`src/rtl/frame_arb_pkg.sv`:
```
// Shared types and widths for the frame arbiter and its round-robin picker.
package frame_arb_pkg;

    localparam int BYTE_W      = 8;
    localparam int FRAME_CNT_W = 16;
    localparam int LEN_CNT_W   = 16;
    localparam int GAP_CNT_W   = 16;

    typedef enum logic [1:0] {
        ST_IDLE  = 2'd0,
        ST_XFER  = 2'd1,
        ST_GAP   = 2'd2,
        ST_DRAIN = 2'd3
    } arb_state_t;

    function automatic int ptr_width(input int n);
        return (n > 1) ? $clog2(n) : 1;
    endfunction

endpackage

```
`src/rtl/rr_pick.sv`:
```
// Combinational round-robin picker: first set request at or after i_start, one-hot.
module rr_pick #(
    parameter int N     = 4,
    parameter int PTR_W = 2
) (
    input  logic [N-1:0]     i_req,
    input  logic [PTR_W-1:0] i_start,
    output logic [N-1:0]     o_pick
);

    // Walk offsets from the far end so the nearest request to i_start wins last.
    always_comb begin
        o_pick = '0;
        for (int off = N - 1; off >= 0; off--) begin
            if (i_req[(int'(i_start) + off) % N]) begin
                o_pick = '0;
                o_pick[(int'(i_start) + off) % N] = 1'b1;
            end
        end
    end

endmodule

```
`src/rtl/frame_arbiter.sv`:
```
// Round-robin byte-stream frame arbiter with inter-frame gap and length abort.
// state | meaning: IDLE arbitrate | XFER forward owner bytes | GAP forced idle | DRAIN discard to last
module frame_arbiter
    import frame_arb_pkg::*;
#(
    parameter int N_SRC   = 4,
    parameter int IFG     = 2,
    parameter int MAX_LEN = 1518
) (
    input  logic                     clk,
    input  logic                     rst_n,
    input  logic [N_SRC-1:0]         src_valid,
    input  logic [BYTE_W*N_SRC-1:0]  src_data,
    input  logic [N_SRC-1:0]         src_last,
    output logic [N_SRC-1:0]         src_ready,
    output logic [N_SRC-1:0]         grant,
    output logic [BYTE_W-1:0]        rxd,
    output logic                     rx_dv,
    output logic                     len_err,
    output logic [FRAME_CNT_W-1:0]   frame_cnt
);

    localparam int                   PTR_W    = ptr_width(N_SRC);
    localparam logic [LEN_CNT_W-1:0] LEN_MAX  = LEN_CNT_W'(MAX_LEN);
    localparam logic [GAP_CNT_W-1:0] GAP_LOAD = GAP_CNT_W'((IFG > 0) ? IFG - 1 : 0);
    localparam arb_state_t           END_ST   = (IFG > 0) ? ST_GAP : ST_IDLE;

    arb_state_t             r_state,  w_state_nxt;
    logic [N_SRC-1:0]       r_grant,  w_grant_nxt;
    logic [PTR_W-1:0]       r_ptr,    w_ptr_nxt;
    logic [LEN_CNT_W-1:0]   r_cnt,    w_cnt_nxt;
    logic [GAP_CNT_W-1:0]   r_gap,    w_gap_nxt;
    logic [BYTE_W-1:0]      r_rxd,    w_rxd_nxt;
    logic                   r_dv,     w_dv_nxt;
    logic                   r_lerr,   w_lerr_nxt;
    logic [FRAME_CNT_W-1:0] r_fcnt,   w_fcnt_nxt;

    logic [N_SRC-1:0]  w_pick;
    logic [PTR_W-1:0]  w_ptr_after;
    logic [BYTE_W-1:0] w_byte;
    logic              w_last;
    logic              w_busy;
    logic              w_acc;

    rr_pick #(
        .N     (N_SRC),
        .PTR_W (PTR_W)
    ) u_rr_pick (
        .i_req   (src_valid),
        .i_start (r_ptr),
        .o_pick  (w_pick)
    );

    always_comb begin
        w_byte      = '0;
        w_last      = 1'b0;
        w_ptr_after = '0;
        for (int i = 0; i < N_SRC; i++) begin
            if (r_grant[i]) begin
                w_byte = src_data[BYTE_W*i +: BYTE_W];
                w_last = src_last[i];
            end
            if (w_pick[i]) begin
                w_ptr_after = PTR_W'((i + 1) % N_SRC);
            end
        end
    end

    assign w_busy    = (r_state == ST_XFER) || (r_state == ST_DRAIN);
    assign src_ready = w_busy ? r_grant : '0;
    assign w_acc     = |(src_valid & src_ready);

    always_comb begin
        w_state_nxt = r_state;
        w_grant_nxt = r_grant;
        w_ptr_nxt   = r_ptr;
        w_cnt_nxt   = r_cnt;
        w_gap_nxt   = r_gap;
        w_rxd_nxt   = r_rxd;
        w_dv_nxt    = 1'b0;
        w_lerr_nxt  = 1'b0;
        w_fcnt_nxt  = r_fcnt;
        unique case (r_state)
            ST_IDLE: begin
                if (|src_valid) begin
                    w_grant_nxt = w_pick;
                    w_ptr_nxt   = w_ptr_after;
                    w_cnt_nxt   = '0;
                    w_state_nxt = ST_XFER;
                end
            end
            ST_XFER: begin
                if (w_acc) begin
                    // r_cnt holds bytes already accepted; this one would exceed the limit.
                    if (r_cnt >= LEN_MAX) begin
                        w_lerr_nxt = 1'b1;
                        if (w_last) begin
                            w_grant_nxt = '0;
                            w_gap_nxt   = GAP_LOAD;
                            w_state_nxt = END_ST;
                        end else begin
                            w_state_nxt = ST_DRAIN;
                        end
                    end else begin
                        w_rxd_nxt = w_byte;
                        w_dv_nxt  = 1'b1;
                        w_cnt_nxt = r_cnt + LEN_CNT_W'(1);
                        if (w_last) begin
                            w_fcnt_nxt  = r_fcnt + FRAME_CNT_W'(1);
                            w_grant_nxt = '0;
                            w_gap_nxt   = GAP_LOAD;
                            w_state_nxt = END_ST;
                        end
                    end
                end
            end
            ST_DRAIN: begin
                if (w_acc && w_last) begin
                    w_grant_nxt = '0;
                    w_gap_nxt   = GAP_LOAD;
                    w_state_nxt = END_ST;
                end
            end
            ST_GAP: begin
                if (r_gap == '0) begin
                    w_state_nxt = ST_IDLE;
                end else begin
                    w_gap_nxt = r_gap - GAP_CNT_W'(1);
                end
            end
            default: w_state_nxt = ST_IDLE;
        endcase
    end

    always_ff @(posedge clk or negedge rst_n) begin
        if (!rst_n) begin
            r_state <= ST_IDLE;
            r_grant <= '0;
            r_ptr   <= '0;
            r_cnt   <= '0;
            r_gap   <= '0;
            r_rxd   <= '0;
            r_dv    <= 1'b0;
            r_lerr  <= 1'b0;
            r_fcnt  <= '0;
        end else begin
            r_state <= w_state_nxt;
            r_grant <= w_grant_nxt;
            r_ptr   <= w_ptr_nxt;
            r_cnt   <= w_cnt_nxt;
            r_gap   <= w_gap_nxt;
            r_rxd   <= w_rxd_nxt;
            r_dv    <= w_dv_nxt;
            r_lerr  <= w_lerr_nxt;
            r_fcnt  <= w_fcnt_nxt;
        end
    end

    assign grant     = r_grant;
    assign rxd       = r_rxd;
    assign rx_dv     = r_dv;
    assign len_err   = r_lerr;
    assign frame_cnt = r_fcnt;

endmodule

```
`config.mk`:
```
export PLATFORM = asap7
export DESIGN_NAME = frame_arbiter
export DESIGN_NICKNAME = d
export VERILOG_FILES = /design/src/rtl/frame_arb_pkg.sv /design/src/rtl/rr_pick.sv /design/src/rtl/frame_arbiter.sv
export SDC_FILE = /design/constraint.sdc
export NUM_CORES = 1
export LEC_CHECK = 0
export BUFFER_PORTS_ARGS = -buffer_cell BUFx2_ASAP7_75t_R
export CAP_MARGIN = 10
export CORE_MARGIN = 1.2
export CORE_UTILIZATION = 50
export CORNER = BC
export CTS_CLUSTER_SIZE = 8
export DETAILED_ROUTE_END_ITERATION = 16
export PLACE_DENSITY_LB_ADDON = 0.05
export SETUP_SLACK_MARGIN = 40.0
export SKIP_CTS_REPAIR_TIMING = 1
export SLEW_MARGIN = 40
export SYNTH_ARGS = -nofsm -noshare
export SYNTH_HDL_FRONTEND = slang
export SYNTH_SLANG_ARGS = --single-unit
```
`constraint.sdc`:
```
# times in ps, capacitances in fF
create_clock -name clk -period 350 [get_ports clk]
set_input_delay 52.5 -clock clk [delete_from_list [all_inputs] [get_ports clk]]
set_output_delay 52.5 -clock clk [all_outputs]
set_load 5 [all_outputs]
```
# Word level (Yosys, flattened, before mapping)
# Cells that the tools add are included.
# totals
ramBits,0
out_inout_bits,34
mem_count,0
latch_bits,0
elab_cells,127
mem_bits_ro,0
in_bits,42
register_bits,66
# classes
reduce_logical,23
muxes,64
n_lt_le_gt_ge,9
n_eq_ne,11
mul,0
addsub,6
shifts,0
bitwise,5
div,0
# ops
op,n
two-way mux 16 bit,7
one-hot mux 16 bit (3 select lines),1
two-way mux 4 bit,9
"adder 16 x 1 -> 16 bit, second input constant",2
two-way mux 8 bit,4
one-hot mux 16 bit (2 select lines),1
two-way mux 1 bit,23
two-way mux 2 bit,9
">= comparator 16 x 11 -> 1 bit, second input constant",1
zero test 16 bit,1
"subtractor 16 x 1 -> 16 bit, second input constant",1
AND reduction 5 bit,3
"< comparator 3 x 4 -> 1 bit, second input constant",3
"inequality test 2 bit, second input constant",6
one-hot mux 4 bit (3 select lines),1
">= comparator 3 x 1 -> 1 bit, second input constant",3
binary-select mux 1 bit (select 2 bit),4
demux 1 bit (select 2 bit),4
one-hot mux 2 bit (4 select lines),1
AND reduction 4 bit,2
OR reduction 4 bit,2
nonzero test 3 bit,2
OR reduction 2 bit,3
logical AND 1 bit,5
16 further kinds,20

# Logic depth before layout (Yosys ltp)
# Gate-level depths: netlist of run 1.
# depth
word_depth,15
depth_mapped,8
ltp_nobuf,6

# Modules after synthesis
# From an unflattened synthesis of run 1, not the netlist that was laid out.
# hier_totals
hier_cells,377
hier_area_um2,55.564
# by_module_without_submodules
module,instances,cells_per_inst,area_each_um2,seq_area_each_um2
frame_arbiter,1,355,53.407,25.019
rr_pick,1,22,2.158,0.000

# Least setup slack after synthesis of run 1
# OpenSTA, ideal clock, no wires.
# synth_timing
path_type,register -> register
startpoint,register r_grant[1] (netlist: grant[1])
endpoint,register r_fcnt[15] (netlist: frame_cnt[15])
t_required_ps,334.4
slack_ps,124.5
setup_ps,15.6
arrival_time_ps,209.9
synth_period_minus_slack_ps,225.5
path_buffers,2
stages_incl_launch_ff,9
path_cell_list,DFFASRHQNx1 -> INVx3 -> BUFx6f -> AO21x1 -> OAI21x1 -> OR5x1 -> BUFx6f -> OR5x1 -> XNOR2x1
# synth_via
elab_chain_len,4
word_cells_on_any_way,7
classes_between,mux: 4; bitwise: 1; reduce/logical: 2
# synth_lines
item,line_no,text
start: declaration,frame_arbiter.sv:29,"logic [N_SRC-1:0] r_grant, w_grant_nxt;"
start signal: assignment,frame_arbiter.sv:148,r_grant <= w_grant_nxt;
two-way mux 4 bit / two-way mux 1 bit (equally long branches),"frame_arbiter.sv:70, frame_arbiter.sv:59",
AND 4 bit / two-way mux 1 bit (equally long branches),"frame_arbiter.sv:71, frame_arbiter.sv:59",
OR reduction 4 bit / two-way mux 1 bit (equally long branches),"frame_arbiter.sv:71, frame_arbiter.sv:59",
AND reduction 4 bit (no source line) (*),-,
end signal: assignment,frame_arbiter.sv:155,r_fcnt <= w_fcnt_nxt;
end: declaration,frame_arbiter.sv:36,"logic [FRAME_CNT_W-1:0] r_fcnt, w_fcnt_nxt;"
# Mark *: on every way between the ends. The rest lies on a longest branch, timed or not.
# A chain may end at the register's enable or synchronous reset.

# Worst setup path after layout of run 1
# layout_timing
startpoint,register r_grant[3] (netlist: grant[3])
endpoint,register r_cnt[9]
# layout_via
elab_chain_len,5
# layout_lines
item,line_no,text
two-way mux 4 bit,frame_arbiter.sv:70,assign src_ready = w_busy ? r_grant : '0;
AND 4 bit,frame_arbiter.sv:71,assign w_acc = |(src_valid & src_ready);
OR reduction 4 bit,frame_arbiter.sv:71,
inequality test 2 bit (no source line),-,
AND reduction 4 bit (no source line),-,
end signal: assignment,frame_arbiter.sv:150,r_cnt <= w_cnt_nxt;
end: declaration,frame_arbiter.sv:31,"logic [LEN_CNT_W-1:0] r_cnt, w_cnt_nxt;"
# Every way passes these cells.

==> metrics list, run 1 <==
- In this run the static leakage power is 36.9 nW.
* Post-synthesis sequential area ratio: 0.452
- Once detail routing completed, the nets flagged for antenna violations numbered 0.
- RSZ-0062 raised after global routing: no
- Leaving out fill and tap cells, the most frequent cell in the layout is BUFx2.
* Clock transition at the registers of the reported paths: 27 ps
- Cell Area, Synth: between 50 and 60 sq um
- Post-DR vias/cell: roughly 6.7
- Measured along the y axis, the die boundary spans 12.9 um.
- Headroom to the max-slew limit came out at 0.466.
* Highest achievable clock rate: roughly 3.4 GHz
- Worst Clk Skew: 4.67 ps
- For this run the aggregate overflow at the end of global routing stands at 0.
* Number of setup violations in the final report: 0
- The initial utilization of the core area, before any placement, comes to 0.517.
- The cell sitting at the root of the clock tree is a BUFx2.
- Inserted Diodes: 0
* Post-detail-place hpwl: 797 um
- For this run, the number of Yosys warnings is 1.
- For the worst-skew pair, the clock arrives at the later sink with an insertion delay of 47 ps.
- Post-route DRC violation count: 0
- R2r worst-path depth: 6
- H-tree depth reported by CTS: 3
- Chip Width: 12.9 um
- At the end of routability-driven placement, the weighted congestion stood at 0.534.
- The area growth from synthesis to layout is 19.1%.
* Non-Filler Instances: 593
- In this run, synthesis produced a sequential element count of between 60 and 70.
- Post-DR wirelength/cell: approximately 1.8 um
- For this run, asynchronously set or reset flops after synthesis account for 1.00.
* Max-Cap Viols: 0
* Violation count after the first detailed-routing iteration: 140
- In the finished design, the share of the clock period the worst path needs comes to 0.829.
* Number of buffers inserted by port buffering: 75
- The run finished with clean final reports.
- Fraction of final layout cells with drive strength greater than 1: 0.333
- CP Data Arrival Time: 323 ps
- Buffers inserted during clock tree synthesis total 9.
- Post-layout min period: 290 ps
- Worst setup SP type: flop
* Final-report hold violation count: 0
* Per-instance average area after synthesis: around 0.15 sq um
- Core outline area: between 100 and 150 sq um
* Number of placed cells counting well taps: 577
* CTS Sinks: 66
- Slowest stage delay, CP: roughly 68 ps
* Setup total negative slack: 0 ps
- For this run, the post-layout net count is ~550.
- The first detailed-routing pass ran for 4 iterations.
- Post-synthesis instance total: around 380
- Power per Cell Area: 6270 nW/um^2
- Distinct cell type count of the synthesized netlist: 42
- For this run, the total global-route usage over all layers was measured as 0.0803.
- The share of synthesized area in the top cell type comes to 0.452.
- Count of final max-slew check failures: 0
- Maximum resistive drop on vdd: 3.26 mV
* Vias in the first global route: 3621
- Number of placement rows: 38
- The biggest area contributor in the post-synthesis netlist is DFFASRHQNx1.
* Crit path max-delay cell type: DFFASRHQNx1
* Post-layout power: 413 uW
* Worst min path class: input pin to asynchronous set/reset pin
- Floorplan die area: about 170 sq um
- Stages on worst setup path: 6
- After filler insertion, the fill cell instance count of the layout stands at 578.
- For this block, the routed nets add up to 1.07 mm of wire.
- WS Path Type: flop to flop
- The routed layout has slightly below 4000 vias.
* Sum of buffers and inverters on the critical path: 1
- Actual slew at the worst max-slew pin: 171 ps
* Top area cells in the synthesized netlist: DFFASRHQNx1 45%, AO21x1 4.9%, INVx1 3.9%
- For the worst setup path, the data required time is 383 ps.
- In this run the worst path has a maximum fanout of 13.
- Most instantiated flip-flop cell in the synthesis netlist: DFFASRHQNx1
- CTS tree: built
- Pin count of the biggest net entering global routing: between 60 and 70
- Commonest non-fill, non-tap cells in the layout: 83 x BUFx2, 66 x DFFASRHQNx1, 66 x TIEHIx1
- between 70 and 80 I/O pins were placed.
- Global-route wire length before repair: 1.73 mm
- In this design, the largest share of critical-path delay is due to compound AO/OA/AOI/OAI gates.
- Crit-path cells: INVx1 -> AOI22x1 -> AOI211x1 -> OAI21x1 -> OR5x1 -> AND3x1
* Element type at the critical path end: flop
* Bufs on Longest Clock Path: 2
-- where the power goes --
part | switching (mW) | leakage, nW | internal, mW
Clock | 0.111 | 1.08 | 0.0755
Sequential | 0 | 7.51 | 0.193
Combinational | 0.0201 | 28.3 | 0.0130
-- worst paths after layout --
check / slack, ps / to / startpoint
max reg2reg: 60 / r_cnt[9] / grant[3]
max: 60 / r_cnt[9] / grant[3]
min: 19 / frame_cnt[10] / rst_n
min in group clk: 24 / grant[0] / src_valid[0]
max in group asynchronous: 281 / r_cnt[6] / rst_n
min reg2reg: 40 / r_cnt[11] / r_cnt[11]
-- kinds of logic (layout without fill, tap and decap cells) --
logic type | count (synthesis) | in the layout | synth area share
AOI/OAI and AO/OA | 110 | 110 | 0.224
xor gates and xnor gates | 16 | 16 | 0.0475
buffers and inverters | 72 | 146 | 0.0736
DFF | 66 | 66 | 0.452
other | 1 | 66 | 0.000791
and+or+nand+nor | 113 | 113 | 0.201
-- synthesized netlist by cell type (3+ instances only) --
library cell,count
XNOR2x2,12
AO21x1,31
AND3x1,17
AOI21x1,13
AND2x2,20
OA21x2,14
OR3x1,15
BUFx2,13
BUFx6f,3
XNOR2x1,4
AO32x1,3
AND4x1,3
NAND2x1,10
OR4x1,10
AO22x1,3
AO221x1,8
INVx1,49
OA211x2,15
OR5x1,5
DFFASRHQNx1,66
OR2x2,5
OAI21x1,15
NOR2x1,16
BUFx3,4
-- state kept, by name, indices dropped and copies added (netlist names) --
name / cells
r_state: 2
r_ptr: 2
grant: 4
len_err: 1
r_cnt: 16
frame_cnt: 16
rxd: 8
r_gap: 16
rx_dv: 1
-- through the flow --
| stage | hold WS (ps) | utilization | cell area (sq um) | worst slack, ps |
|---|---|---|---|---|
| 3_3_place_gp | 39.8 | 0.602 | 64.4 | 66.4 |
| 5_1_grt | 22.0 | 0.616 | 65.9 | 44.1 |
| 3_5_place_dp | 40.5 | 0.602 | 64.4 | 64.3 |
| 2_1_floorplan | 35.6 | - | 58.1 | 125 |
| 6_report | 19.3 | 0.616 | 65.9 | 60.0 |
| 4_1_cts | 23.7 | 0.616 | 65.9 | 61.7 |
-- metal layers --
layer	wire length [um]	global-route usage	up-vias
M1	-	-	1511
M2	411	0.190	2189
M3	510	0.151	226
M4	110	0.0316	45
M5	38	0.0237	0
M6	0	0	0
M7	0	0	-
-- final cells by class --
| class | count | area, sq um | area share |
|---|---|---|---|
| inverters | 52 | 2.33 | 0.0354 |
| clock buffers | 11 | 1.06 | 0.0162 |
| well taps | 76 | 2.22 | 0.0337 |
| clock inverters | 5 | 0.423 | 0.00642 |
| repair buffers | 78 | 5.74 | 0.0872 |
| flip-flops and latches | 66 | 25.0 | 0.380 |
| tie cells | 66 | 2.89 | 0.0438 |
| multi-input cells | 239 | 26.2 | 0.397 |
Note: power is estimated with default switching activity, not from simulation.
==> run 2, diff against run 1 <==
- clock period: 350 -> 260 ps (I/O delays scaled with it)
==> metrics list, run 2 (synthesized netlist as in run 1, its figures left out) <==
- The flow ran to the end, and the final reports show no timing, DRC or antenna violations.
* Max-Cap Viols: 0
- Dividing the detail-routed via count by the number of cells gives 6.69.
- Crit-path cells: OA211x2 -> AND4x2 -> NAND2x2 -> OR5x1 -> BUFx6f -> OR5x1 -> XNOR2x1
- Number of buffers inserted by port buffering: 75
- In the final layout, the share of cells above drive strength 1 is 0.371.
* CP Data Arrival Time: 265 ps
* WS Path Type: flop to flop
* Maximum fanout encountered on the critical timing path: 8
- Worst min path class: input pin to asynchronous set/reset pin
- Setup violations remaining at the end of the flow were counted as 0.
- Summing all non-filler instances in the final layout gives an area of 68.9 sq um.
* Starting Density: 0.517
- Violation count after the first detailed-routing iteration: 62
- Dividing the final minimum period by the clock period gives 0.893.
* Die Y-Extent: around 13 um
- Final-report hold violation count: 0
- Initial DRT Pass Iterations: 4
* H-tree depth reported by CTS: 3
- CTS tree: built
- Based on the critical path, the design can be clocked at up to 4.31 GHz.
- The tree is rooted in a BUFx2.
- Post-detail-place hpwl: 821 um
- Pin placement for this block handled 76 I/O pins.
- RePlAce Congestion: around 0.53
* Worst reg2reg setup slack: 28 ps
- Crit path max-delay cell type: DFFASRHQNx1
- Commonest non-fill, non-tap cells in the layout: 85 x BUFx2, 66 x DFFASRHQNx1, 66 x TIEHIx1
- The count of final max-slew check failures came to 0.
* Worst R2R End: frame_cnt[15]
- Cell repeated most along the worst path: OR5x1
- STA classifies the critical path startpoint as a flop.
- CTS Sinks: 66
- The worst register-to-register path has a depth of 7.
- The first global-routing pass estimated 1.75 mm of wire.
- Total global routing overflow: 0
* Number of CTS-inserted buffers: 9
- Static leakage power: 42.0 nW
- Chip Width: 12.9 um
- Counting along the longest clock path gives a buffer depth of 2.
- In this design, the largest share of critical-path delay is due to simple AND/OR/NAND/NOR gates.
* Utilization after layout: 0.645
- Fill cells in the final layout number 581.
- All-Layer GR Usage: 0.0807
* Actual slew at the worst max-slew pin: 133 ps
- Nets: 586
- Measured against its own limit, the worst slew margin works out to 0.584.
* Routed wire length: 1.13 mm
- Clock network latency to the later pin of the worst-skew pair: 46 ps
* Inserted Diodes: 0
- Most frequent standard cell in the layout excluding fill and tap cells: BUFx2
* Vias in the first global route: 3593
- Summing over every cut layer, the via total after detailed routing is around 4200.
- In the final timing run, aggregate negative setup slack is 0 ps.
* Crit path required time: 293 ps
- RSZ-0062 raised after global routing: yes
- Power spread over the standard cell area amounts to 8120 nW/um^2.
- In this run the cell area measured after placement is 65.6 sq um.
- After detailed routing, the number of remaining DRC violations is 0.
- The total area inside the core boundary comes to 107 sq um.
* Pin count of the biggest net entering global routing: 39
* Maximum resistive drop on vdd: 3.74 mV
- Floorplan die area: 167 sq um
* Element type at the critical path end: flop
* Signed area change from the synthesized netlist to the final layout: 24.6%
- The number of buffers and inverters on the critical path is 1.
* Worst Clk Skew: 4.62 ps
- Post-layout min period: 232 ps
* Worst reg2reg path startpoint: r_cnt[10]
* Count of antenna-violating nets left after detailed routing: 0
* Slowest stage delay, CP: 50 ps
* Number of placement rows: 38
* Post-DR wirelength/cell: 1.81 um
- Clock-pin slew was measured on the worst setup and hold paths at 25 ps.
-- run 2: how the worst max path moves through the flow --
stage / start / endpoint / slack (ps) / depth (start not counted)
5_1_grt: r_cnt[10] / frame_cnt[15] / 22 / 7
3_3_place_gp: grant[3] / frame_cnt[15] / 25 / 7
6_report: r_cnt[10] / frame_cnt[15] / 28 / 7
2_1_floorplan: grant[1] / frame_cnt[15] / 36 / 8
4_1_cts: grant[3] / frame_cnt[15] / 21 / 7
3_5_place_dp: grant[3] / frame_cnt[15] / 22 / 7
-- run 2: layout make-up --
cell class	count	area [sq um]	share of cell area
multi-input cells	240	26.3	0.382
flip-flops and latches	66	25.0	0.363
repair buffers	109	8.68	0.126
inverters	52	2.33	0.0338
clock inverters	1	0.0875	0.00127
tie cells	66	2.89	0.0419
clock buffers	13	1.37	0.0199
well taps	76	2.22	0.0322
-- run 2: stage by stage --
step	total power, mW	setup slack (ps)	cells	hold WS, ps
after floorplan	0.292	35.8	443	22.1
after global placement	0.314	24.8	590	40.1
after detailed placement	0.314	22.4	590	40.0
after CTS	0.561	20.8	604	10.7
after global routing	0.577	22.0	623	12.0
final	0.559	27.9	623	12.2
-- run 2: power by group --
part           leakage, nW  internal (mW)  switching, mW
combinational         33.3         0.0182         0.0277
sequential            7.51          0.260              0
clock                 1.11          0.122          0.131
total                 42.0          0.400          0.159
-- run 2: metal layers --
metal	vias up	global-route usage	wire [um]
M7	-	0	0
M3	257	0.148	520
M1	1574	-	-
M5	0	0.0279	39
M2	2289	0.194	436
M4	49	0.0295	129
M6	0	0	0
==> run 3, diff against run 2 <==
- RECOVER_POWER: default -> 100
==> metrics list, run 3 (synthesized netlist as in run 1, its figures left out) <==
* Floorplan die area: 167 sq um
- The placed instances occupy a cell area of roughly 66 sq um.
- H-tree depth reported by CTS: 3
- Clock tree synthesis found a total of between 60 and 70 sinks.
- After clock tree synthesis, the clock-pin slew on the worst setup and hold paths is 25 ps.
- Non-Filler Instances: 623
* M3 WL post-DR: 524 um
* Worst Clk Skew: ~4.6 ps
- Setup slack closes at 20.4 ps.
- The detailed router put a total of 441 um of wire on M2.
- In the layout the commonest cells are 103 x BUFx2, 66 x DFFASRHQNx1, 66 x TIEHIx1.
- Element type at the critical path end: flop
- Core outline area: 107 sq um
- Pin count of the biggest net entering global routing: 39
- Wires add up to around 1.1 mm.
* Actual slew at the worst max-slew pin: 130 ps
- Root buffer cell: BUFx2
- Power per Cell Area: 8210 nW/um^2
- After detailed routing, the average wire length per cell comes to 1.82 um.
- For this design the top-level I/O count stands at 76.
- Highest achievable clock rate: roughly 4.2 GHz
- At the end of the flow, the number of nets in the layout was about 590.
- Initial DRT Pass Iterations: 3
- R2r worst-path depth: 7
- Kind of cell with the highest combined delay on the critical path: simple AND/OR/NAND/NOR gates
* Signed area change from the synthesized netlist to the final layout: 23.2%
- In the finished design, the share of the clock period the worst path needs comes to 0.922.
* Number of placed cells counting well taps: between 500 and 600
- Number of CTS-inserted buffers: 9
* Final-report hold violation count: 0
* Post-DR vias/cell: 6.74
* Slowest stage delay, CP: 53 ps
* Setup total negative slack: 0 ps
- Dpl ws: ~22 ps
* Overall via count from detail_route: 4197
- In this run the core area contains 38 standard-cell rows.
- Clock network latency to the later pin of the worst-skew pair: between 40 and 50 ps
- Bufs on Longest Clock Path: 2
* Number of setup violations in the final report: 0
- Leaving out fill and tap cells, the most frequent cell in the layout is BUFx2.
- The total overflow left after global routing is 0.
- The slowest stage of the critical path is the DFFASRHQNx1 cell.
- Along the worst path, the maximum fanout reaches 6.
* Count of final max-slew check failures: 0
- The flow ran to the end, and the final reports show no timing, DRC or antenna violations.
- Post-layout min period: 240 ps
- Across the run, the number of max-cap violations was 0.
- CTS tree: built
- For this configuration, the core starts out at a cell density of 0.517.
- Final standard cell area without fillers: around 68 sq um
* Max_slew headroom: 0.594
* Post-route DRC violation count: 0
* Die Y-Extent: 12.9 um
- Traced cell by cell, the critical path runs through AND5x1 -> AND5x1 -> AOI21x1 -> AO21x1 -> BUFx2 -> AOI21x1 -> OR2x2.
- Across every metal layer, demand over resource in global routing totals 0.0807.
- Data on the critical path is required at its endpoint by 293 ps.
* Worst min path class: input pin to asynchronous set/reset pin
- CP Data Arrival Time: 273 ps
* Maximum resistive drop on vdd: about 3.9 mV
- Chip Width: roughly 13 um
* Static leakage power: a little over 40 nW
- Inserted Diodes: 0
* Count of antenna-violating nets left after detailed routing: 0
- Buffers placed on the I/O ports in this run total 75.
- Sum of buffers and inverters on the critical path: 1
* Post-detail-place hpwl: 821 um
- Fraction of final layout cells with drive strength greater than 1: 0.360
- Routability-driven placement finished with a final weighted congestion of around 0.53.
- The first routing iteration left between 40 and 50 violations.
* Vias in the first global route: 3593
* WS Path Type: flop to flop
- Worst setup SP type: flop
- Stages on worst setup path: 7
- The routed design uses 128 um of M4 wire.
- RSZ-0062 raised after global routing: yes
- Global-route wire length before repair: 1.75 mm
-- run 3: final timing paths --
kind                            slack, ps      endpoint         start
worst max-delay path                   20     r_gap[13]      r_gap[1]
worst min-delay path                   12         rx_dv         rst_n
worst max register to register         20     r_gap[13]      r_gap[1]
worst min register to register         41     r_cnt[12]     r_cnt[12]
max in group asynchronous             148  frame_cnt[7]         rst_n
min in group clk                       13      grant[0]  src_valid[0]
-- run 3: power by group --
part	total [mW]	internal [mW]	switching, mW
Combinational	0.0453	0.0177	0.0276
Sequential	0.260	0.260	0
Clock	0.254	0.122	0.132
Total	0.559	0.400	0.159
-- run 3: metrics by stage --
stage | util | hold WS, ps | power [mW]
after global placement | 0.613 | 40.1 | 0.314
final | 0.637 | 11.7 | 0.559
after CTS | 0.627 | 10.7 | 0.561
after floorplan | - | 22.1 | 0.292
after global routing | 0.637 | 11.6 | 0.577
after detailed placement | 0.613 | 40.0 | 0.314
-- run 3: per-layer routing --
layer | part of all wire | track usage | vias up
M6 | 0 | 0 | 0
M5 | 0.034 | 0.0279 | 0
M2 | 0.39 | 0.194 | 2316
M7 | 0 | 0 | -
M4 | 0.11 | 0.0295 | 47
M1 | - | - | 1574
M3 | 0.46 | 0.148 | 260
-- run 3: area by class of cell --
type | count | area, sq um
Fill cell | 601 | 38.8
Multi-Input combinational cell | 240 | 26.0
Sequential cell | 66 | 25.0
Timing Repair Buffer | 109 | 8.30
Tie cell | 66 | 2.89
Inverter | 52 | 2.27
Tap cell | 76 | 2.22
Clock buffer | 13 | 1.37
Clock inverter | 1 | 0.0875
